==> config.mk <==
export PLATFORM = asap7
export DESIGN_NAME = conflict_monitor
export DESIGN_NICKNAME = d
export VERILOG_FILES = /design/src/rtl/traffic_pkg.sv /design/src/rtl/lamp_rule_checker.sv /design/src/rtl/conflict_monitor.sv
export SDC_FILE = /design/constraint.sdc
export NUM_CORES = 1
export LEC_CHECK = 0
export BUFFER_PORTS_ARGS = -buffer_cell BUFx2_ASAP7_75t_R
export CAP_MARGIN = 20
export CORE_AREA = 1.5 1.5 8.3 8.5
export CORNER = TC
export CTS_CLUSTER_DIAMETER = 25
export CTS_CLUSTER_SIZE = 24
export DETAILED_ROUTE_END_ITERATION = 6
export DIE_AREA = 0 0 9.8 10
export PLACE_DENSITY = 0.91
export SLEW_MARGIN = 30
export SYNTH_ARGS = -nofsm -noshare
export SYNTH_HDL_FRONTEND = slang
export SYNTH_SLANG_ARGS = --single-unit
==> constraint.sdc <==
# times in ps, capacitances in fF
create_clock -name clk -period 480 [get_ports clk]
set_clock_uncertainty 5 [all_clocks]
set_input_delay 48 -clock clk [delete_from_list [all_inputs] [get_ports clk]]
set_output_delay 48 -clock clk [all_outputs]
set_load 2 [all_outputs]
==> src/rtl/traffic_pkg.sv <==
// Shared types and constants for the traffic-light safety monitor.
package traffic_pkg;

  typedef enum logic [1:0] {
    START   = 2'd0,
    MONITOR = 2'd1,
    FLASH   = 2'd2
  } state_t;

  localparam logic [2:0] FC_NONE  = 3'd0;
  localparam logic [2:0] FC_CROSS = 3'd1;
  localparam logic [2:0] FC_WALK  = 3'd2;
  localparam logic [2:0] FC_DARK  = 3'd3;
  localparam logic [2:0] FC_SEQ   = 3'd4;

  // One lamp command set: main road, side road, walk.
  typedef struct packed {
    logic rm;
    logic ym;
    logic gm;
    logic rs;
    logic ys;
    logic gs;
    logic w;
  } lamps_t;

  localparam lamps_t ALL_RED = '{rm: 1'b1, ym: 1'b0, gm: 1'b0,
                                 rs: 1'b1, ys: 1'b0, gs: 1'b0, w: 1'b0};

  // True when exactly one of the three lamps of a road is lit.
  function automatic logic one_hot3(input logic [2:0] v);
    return (v == 3'b001) || (v == 3'b010) || (v == 3'b100);
  endfunction

endpackage

==> src/rtl/lamp_rule_checker.sv <==
// Combinational level-rule check on one lamp set; lowest code wins.
module lamp_rule_checker
  import traffic_pkg::*;
(
  input  lamps_t     lamps,
  output logic       violation_c,
  output logic [2:0] code_c
);

  logic main_go;
  logic side_go;

  // Prioritised level rule evaluation.
  always_comb begin
    main_go = lamps.gm | lamps.ym;
    side_go = lamps.gs | lamps.ys;
    code_c  = FC_NONE;
    if (main_go && side_go) begin
      code_c = FC_CROSS;
    end else if (lamps.w && (main_go || side_go)) begin
      code_c = FC_WALK;
    end else if (!one_hot3({lamps.rm, lamps.ym, lamps.gm}) ||
                 !one_hot3({lamps.rs, lamps.ys, lamps.gs})) begin
      code_c = FC_DARK;
    end
    violation_c = (code_c != FC_NONE);
  end

endmodule

==> src/rtl/conflict_monitor.sv <==
// Safety stage between the signal controller and the lamp drivers.
module conflict_monitor
  import traffic_pkg::*;
#(
  parameter int unsigned CONFLICT_CYCLES = 4,
  parameter int unsigned STARTUP_CYCLES  = 16,
  parameter int unsigned FLASH_HALF      = 8
) (
  input  logic       clk,
  input  logic       reset,
  input  logic       Rm,
  input  logic       Ym,
  input  logic       Gm,
  input  logic       Rs,
  input  logic       Ys,
  input  logic       Gs,
  input  logic       W,
  input  logic       clear_fault,
  output logic       Rm_out,
  output logic       Ym_out,
  output logic       Gm_out,
  output logic       Rs_out,
  output logic       Ys_out,
  output logic       Gs_out,
  output logic       W_out,
  output logic       fault,
  output logic [2:0] fault_code
);

  localparam int unsigned VW = $clog2(CONFLICT_CYCLES) + 1;
  localparam int unsigned SW = $clog2(STARTUP_CYCLES) + 1;
  localparam int unsigned FW = $clog2(FLASH_HALF) + 1;

  state_t        state_q, state_d;
  lamps_t        samp_q, samp_d;
  logic          hist_gm_q, hist_gm_d;
  logic          hist_gs_q, hist_gs_d;
  logic          seq_en_q, seq_en_d;
  logic [SW-1:0] start_cnt_q, start_cnt_d;
  logic [VW-1:0] viol_cnt_q, viol_cnt_d;
  logic [FW-1:0] flash_cnt_q, flash_cnt_d;
  logic          phase_q, phase_d;
  logic [2:0]    code_q, code_d;
  lamps_t        out_q, out_d;
  logic          fault_q, fault_d;
  logic [2:0]    fault_code_q, fault_code_d;

  logic          level_viol_c;
  logic [2:0]    level_code_c;
  logic          seq_viol_c;

  lamp_rule_checker u_rules (
    .lamps       (samp_q),
    .violation_c (level_viol_c),
    .code_c      (level_code_c)
  );

  // Next-state, counters, history and registered output values.
  always_comb begin
    samp_d       = lamps_t'({Rm, Ym, Gm, Rs, Ys, Gs, W});
    hist_gm_d    = samp_q.gm;
    hist_gs_d    = samp_q.gs;
    seq_en_d     = (state_q == MONITOR);
    state_d      = state_q;
    start_cnt_d  = start_cnt_q;
    viol_cnt_d   = viol_cnt_q;
    flash_cnt_d  = flash_cnt_q;
    phase_d      = phase_q;
    code_d       = code_q;
    out_d        = ALL_RED;
    fault_d      = 1'b0;
    fault_code_d = FC_NONE;
    // History is only trusted once a full MONITOR cycle has loaded it.
    seq_viol_c   = seq_en_q & ((hist_gm_q & samp_q.rm) | (hist_gs_q & samp_q.rs));

    case (state_q)
      START: begin
        viol_cnt_d = '0;
        if (start_cnt_q == SW'(STARTUP_CYCLES)) begin
          state_d     = MONITOR;
          start_cnt_d = '0;
        end else begin
          start_cnt_d = start_cnt_q + SW'(1);
        end
      end
      MONITOR: begin
        out_d = samp_q;
        if (seq_viol_c) begin
          state_d     = FLASH;
          code_d      = FC_SEQ;
          phase_d     = 1'b1;
          flash_cnt_d = '0;
          viol_cnt_d  = '0;
        end else if (level_viol_c) begin
          if (viol_cnt_q == VW'(CONFLICT_CYCLES - 1)) begin
            state_d     = FLASH;
            code_d      = level_code_c;
            phase_d     = 1'b1;
            flash_cnt_d = '0;
            viol_cnt_d  = '0;
          end else begin
            viol_cnt_d = viol_cnt_q + VW'(1);
          end
        end else begin
          viol_cnt_d = '0;
        end
      end
      FLASH: begin
        out_d        = '0;
        out_d.rm     = phase_q;
        out_d.rs     = phase_q;
        fault_d      = 1'b1;
        fault_code_d = code_q;
        if (clear_fault && !level_viol_c) begin
          state_d     = START;
          start_cnt_d = '0;
          viol_cnt_d  = '0;
          flash_cnt_d = '0;
          phase_d     = 1'b0;
          code_d      = FC_NONE;
        end else if (flash_cnt_q == FW'(FLASH_HALF - 1)) begin
          flash_cnt_d = '0;
          phase_d     = ~phase_q;
        end else begin
          flash_cnt_d = flash_cnt_q + FW'(1);
        end
      end
      default: state_d = START;
    endcase
  end

  // State and output registers with asynchronous reset.
  always_ff @(posedge clk or posedge reset) begin
    if (reset) begin
      state_q      <= START;
      samp_q       <= '0;
      hist_gm_q    <= 1'b0;
      hist_gs_q    <= 1'b0;
      seq_en_q     <= 1'b0;
      start_cnt_q  <= '0;
      viol_cnt_q   <= '0;
      flash_cnt_q  <= '0;
      phase_q      <= 1'b0;
      code_q       <= FC_NONE;
      out_q        <= ALL_RED;
      fault_q      <= 1'b0;
      fault_code_q <= FC_NONE;
    end else begin
      state_q      <= state_d;
      samp_q       <= samp_d;
      hist_gm_q    <= hist_gm_d;
      hist_gs_q    <= hist_gs_d;
      seq_en_q     <= seq_en_d;
      start_cnt_q  <= start_cnt_d;
      viol_cnt_q   <= viol_cnt_d;
      flash_cnt_q  <= flash_cnt_d;
      phase_q      <= phase_d;
      code_q       <= code_d;
      out_q        <= out_d;
      fault_q      <= fault_d;
      fault_code_q <= fault_code_d;
    end
  end

  assign Rm_out     = out_q.rm;
  assign Ym_out     = out_q.ym;
  assign Gm_out     = out_q.gm;
  assign Rs_out     = out_q.rs;
  assign Ys_out     = out_q.ys;
  assign Gs_out     = out_q.gs;
  assign W_out      = out_q.w;
  assign fault      = fault_q;
  assign fault_code = fault_code_q;

endmodule

==> results_dict.tcl, run 1 <==
set metrics [dict create \
    ir_drop_uv 2075 \
    final_cell_count_no_fill 303 \
    fin_crit_sh_pct 67.33 \
    gp_congestion 0.4924 \
    drt_iter0_drc 55 \
    final.fill_count 215 \
    track_usage_pct 6.359 \
    port_buffers 20 \
    routed_wl_um 470 \
    slowest_delay_ps 86 \
    critPathKind "flop to flop" \
    drcViolationCount 0 \
    synth_top_area_share_pct 53.42 \
    coreArea_um2 45.56 \
    nNetsFinal 262 \
    ys_seq_elements 39 \
    initial_core_util_pct 60.74 \
    syn_area_per_cell_um2 0.1563 \
    die_x_um 9.800 \
    num_io_pins 21 \
    cp_num_buf_inv 0 \
    cts_tree "built" \
    yosysWarnings 1 \
    synth_commonest_cells "DFFASRHQNx1 (39), INVx1 (32), AO21x1 (12), NAND2x1 (10), NOR2x1 (9)" \
    async_flop_share_pct 100.0 \
    max_clock_freq_mhz 3094 \
    synthTopCellsByArea "DFFASRHQNx1 (53%), INVx1 (5.1%), AO21x1 (3.8%)" \
    leakage_nw 20.76 \
    drv_cap 0 \
    drt_pass1_iterations 3 \
    cts_resized 0 \
    crit_fanout 10 \
    synth.distinct_cells 35 \
    postRouteAntennaNets 0 \
    cp_data_arrival_time_ps 357 \
    outcome "finished, final reports clean" \
    clk_latency_ps 55 \
    synth_ff_type "DFFASRHQNx1" \
    yosysMostFrequentCell "DFFASRHQNx1" \
    setup_viol 0 \
    vias 1852 \
    max-clock-path-buffers 2 \
    dr_wl_m4_um 42 \
    grt_max_degree 22 \
    crit_chain "NAND3x1 > AND4x1 > AND4x2 > OR4x1 > OA31x2" \
    grt-ovfl-total 0 \
    dieArea_um2 98.00 \
    grt_pass1_wl_um 808 \
    postCtsSetupBuffers 0 \
    path_clk_slew_ps 38 \
    antenna_cells 0 \
    endpoint_kind "flop" \
    syn_area_um2 27.67 \
    die_h_um 10 \
    cts_hold_buf 14 \
    synth.largest_area_cell "DFFASRHQNx1" \
    rsz0062_at_grt "no" \
    min_path_type "input pin to flop" \
    finalSetupTns_ps 0 \
    drt-m2-wl_um 154 \
    syn_to_final_growth_pct 20.92 \
    cts.sinks 39 \
    crit_family "simple AND/OR/NAND/NOR gates" \
    drive_above_1_share_pct 27.67 \
    utilization_pct 73.44 \
    m3_length_um 260 \
    wl_per_cell_um 1.551 \
    hold_violations 0 \
    slew_violations 0 \
    synth_cells 177 \
    critPathSlowestCell "DFFASRHQNx1" \
    power.density_nw_per_um2 8923 \
    worstSetupStartpointType "flop" \
    htree_levels 2 \
    slew_headroom_pct 49.62 \
    dpl.hpwl_um 344.9 \
    root_buffer "BUFx2" \
    routed_via_density 6.112 \
    cts_buffers 5 \
    grt_pass1_vias 1759 \
    fin_crit_ps 323.2 \
    row_count 25 \
    yosysSeqAreaShare_pct 53.42 \
    dp.cells 281 \
    required_ps 513 \
    worst_pin_slew_ps 161.2 \
]
## worst register-to-register path: stages, from the launching register on
cell and delay [ps]:
DFFASRHQNx1 86, NAND3x1 32, AND4x1 75, AND4x2 60, OR4x1 22, OA31x2 28
## kinds of logic after synthesis
family	synth area share, %
and+or+nand+nor	18.81
buffers and inverters	8.008
other	0.1581
AOI/OAI and AO/OA	19.60
DFF	53.42
## through the flow
step                instance area [um2]  setup slack [ps]  hold slack [ps]  power (mW)
CTS                               33.46             160.3            14.43      0.2982
global placement                  31.70             172.7            48.37      0.2410
global route                      33.46             147.5            11.61      0.3097
finish                            33.46             156.8            15.53      0.2986
floorplan                         29.34             192.0            32.62      0.2293
detailed placement                31.70             167.9            48.48      0.2436
## flip-flops by register name, summed over array words and instances (netlist names), 2 cells and up
| name | cells |
|---|---|
| samp_q | 5 |
| start_cnt_q | 5 |
| flash_cnt_q | 4 |
| code_q | 3 |
| fault_code | 3 |
| viol_cnt_q | 3 |
| state_q | 2 |
## power by group
group          internal, mW  switching, mW  leakage, nW
clock network        0.0216         0.0332        0.853
logic                0.0536         0.0651         13.6
registers             0.100         0.0247         6.29
## routing by layer
metal	part of all wire (%)	global-route usage, %
M2	33	12.60
M7	0	0
M4	8.9	2.122
M6	0	0
M5	2.6	2.028
M3	55	13.98
## placed cells by master (no fill, tap or decap), types with 2 or more instances in the layout
master and instances:
DFFASRHQNx1 39, TIEHIx1 39, BUFx2 39, INVx1 32, AO21x1 12, NAND2x1 10
NOR2x1 9, AND3x1 8, OA211x2 7, AND4x1 5, AND2x2 5, OR4x1 5
NAND3x1 4, AOI21x1 4, OA21x2 4, OAI21x1 4, INVx5 2, OA22x2 2
OR3x1 2, OR2x2 2, AOI211x1 2, INVx3 2, OA31x2 2, AO32x1 2
## cell type report
type | count | area (um2) | share of cell area (%)
inverter | 34 | 1.575 | 4.706
timing repair buffer | 35 | 2.566 | 7.669
sequential | 39 | 14.78 | 44.18
multi-input combinational | 98 | 10.63 | 31.76
tie | 39 | 1.706 | 5.098
tap | 50 | 1.458 | 4.357
clock buffer | 6 | 0.5686 | 1.699
clock inverter | 2 | 0.1750 | 0.5229
## final timing paths
check / from / to / slack (ps) / cells past startpoint
min: Ym / samp_q[5] / 16 / 3
max in group asynchronous: reset / start_cnt_q[0] / 346 / 3
max: hist_gm_d / code_q[1] / 157 / 5
max reg2reg: hist_gm_d / code_q[1] / 157 / 5
min in group asynchronous: reset / hist_gm_q / 19 / 2
min reg2reg: flash_cnt_q[2] / flash_cnt_q[2] / 52 / 1
Power figures use the tool's default switching activity.
==> run 2, diff against run 1 <==
--- a/config.mk
+++ b/config.mk
@@ -7,13 +7,13 @@
 export LEC_CHECK = 0
 export BUFFER_PORTS_ARGS = -buffer_cell BUFx2_ASAP7_75t_R
 export CAP_MARGIN = 20
-export CORE_AREA = 1.5 1.5 8.3 8.5
+export CORE_AREA = 1.5 1.5 8.6 8.8
 export CORNER = TC
 export CTS_CLUSTER_DIAMETER = 25
 export CTS_CLUSTER_SIZE = 24
 export DETAILED_ROUTE_END_ITERATION = 6
-export DIE_AREA = 0 0 9.8 10
-export PLACE_DENSITY = 0.91
+export DIE_AREA = 0 0 10.1 10.3
+export PLACE_DENSITY = 0.85
 export SLEW_MARGIN = 30
 export SYNTH_ARGS = -nofsm -noshare
 export SYNTH_HDL_FRONTEND = slang
==> constraint.sdc (replaced) <==
# times in ps, capacitances in fF
create_clock -name clk -period 330 [get_ports clk]
set_clock_uncertainty 5 [all_clocks]
set_input_delay 33 -clock clk [delete_from_list [all_inputs] [get_ports clk]]
set_output_delay 33 -clock clk [all_outputs]
set_load 2 [all_outputs]
==> results_dict.tcl, run 2 (synthesis gave the netlist of run 1 again) <==
set metrics [dict create \
    port_buffers 20 \
    path_clk_slew_ps 40 \
    hold_violations 0 \
    root_buffer "BUFx2" \
    grt_pass1_vias 1748 \
    critPathSlowestCell "DFFASRHQNx1" \
    cts_buffers 5 \
    setup_viol 0 \
    die_h_um 10.30 \
    clk_latency_ps 55 \
    dieArea_um2 104.0 \
    fin_crit_ps 302.7 \
    postRouteAntennaNets 0 \
    postCtsSetupBuffers 0 \
    drv_cap 0 \
    die_x_um 10.10 \
    cts_resized 0 \
    critPathKind "flop to flop" \
    final_area_um2 34.35 \
    routed_wl_um 454 \
    drt_iter0_drc 26 \
    endpoint_kind "flop" \
    fin_crit_sh_pct 91.72 \
    dpl_cell_area_um2 32.08 \
    num_io_pins 21 \
    grt_max_degree 40 \
    worst_pin_slew_ps 117.7 \
    multi_input_area_um2 10.63 \
    routed_via_density 5.940 \
    required_ps 359 \
    worstSetupStartpoint "samp_q[3]" \
    outcome "finished, final reports clean" \
    crit_fanout 8 \
    max-clock-path-buffers 2 \
    coreArea_um2 49.66 \
    cp_data_arrival_time_ps 331 \
    nNetsFinal 272 \
    drive_above_1_share_pct 30.42 \
    seq_area_um2 14.78 \
    final.fill_count 259 \
    timing.rr.start "samp_q[3]" \
    drcViolationCount 0 \
    power.density_nw_per_um2 12760 \
    reg_top3 "samp_q x5, start_cnt_q x5, flash_cnt_q x4" \
    drt_pass1_iterations 3 \
    leakage_nw 21.87 \
    final_cell_mix "BUFx2 (46), DFFASRHQNx1 (39), TIEHIx1 (39), INVx1 (32), AO21x1 (12)" \
    rsz0062_at_grt "no" \
    initial_core_util_pct 55.73 \
    cts_tree "built" \
    wl_per_cell_um 1.441 \
    grt_pass1_wl_um 793 \
    htree_levels 2 \
    vias 1871 \
    worstSetupStartpointType "flop" \
    dpl.hpwl_um 328.8 \
    finalSetupTns_ps 0 \
    ir_drop_uv 2812 \
    cts.sinks 39 \
    track_usage_pct 5.768 \
    gp_congestion 0.5080 \
    crit_chain "AO21x2 > OA211x2 > AO31x2 > OR4x1 > OAI21x1" \
    grt-ovfl-total 0 \
    row_count 26 \
    slowest_delay_ps 86 \
    p_total_mw 0.4383 \
    min_path_type "input pin to async pin" \
    slew_headroom_pct 63.20 \
    max_clock_freq_mhz 3304 \
    antenna_cells 0 \
    final_common_cell "BUFx2" \
    slew_violations 0 \
    syn_to_final_growth_pct 24.13 \
]
==> run 2: where the power goes <==
group | leakage (nW) | switching (mW) | internal (mW)
Sequential | 6.29 | 0.0314 | 0.146
Combinational | 14.7 | 0.0984 | 0.0829
Clock | 0.853 | 0.0482 | 0.0314
Total | 21.9 | 0.178 | 0.260
==> run 2: cell type report <==
type | instances | area share (%)
flip-flops and latches | 39 | 43.04
clock inverters | 2 | 0.5093
clock buffers | 6 | 1.655
well taps | 52 | 4.414
multi-input cells | 98 | 30.94
inverters | 34 | 4.584
repair buffers | 45 | 9.890
tie cells | 39 | 4.966
==> run 2: stage by stage <==
| stage | setup WS [ps] | cells | utilization, % | hold WS [ps] |
|---|---|---|---|---|
| after global routing | 21.46 | 315 | 69.17 | 9.380 |
| after floorplan | 42.03 | 215 | - | 17.62 |
| final | 27.33 | 315 | 69.17 | 6.059 |
| after CTS | 31.91 | 315 | 69.17 | 8.644 |
| after detailed placement | 35.95 | 286 | 64.59 | 33.48 |
| after global placement | 37.37 | 286 | 64.59 | 33.44 |
==> run 2: path summary, 6_finish.rpt <==
check | depth (start not counted) | slack, ps | endpoint
max | 5 | 27 | flash_cnt_q[2]
min | 3 | 6 | Gs_out
max reg2reg | 5 | 27 | flash_cnt_q[2]
min reg2reg | 1 | 54 | flash_cnt_q[2]
max in group asynchronous | 3 | 254 | Rs_out
min in group clk | 3 | 15 | state_q[1]
==> run 2: worst max-delay path: cells and delay by family (launching register included) <==
family / cells / cell delay (ps)
AOI/OAI and AO/OA: 4 / 144
DFF: 1 / 86
and+or+nand+nor: 1 / 45
==> run 2: timing repair <==
action	4_1_cts	5_1_grt
setup endpoints to repair	0	0
hold buffers	21	0
hold endpoints to repair	7	0
==> run 2: per-layer routing <==
metal  track usage [%]  share of wire, %  wire length, um
M3               11.77                53              242
M6                   0                 0                0
M7                   0                 0                0
M4               2.057               9.9               45
M2               12.47                33              151
M5               1.765               3.1               14
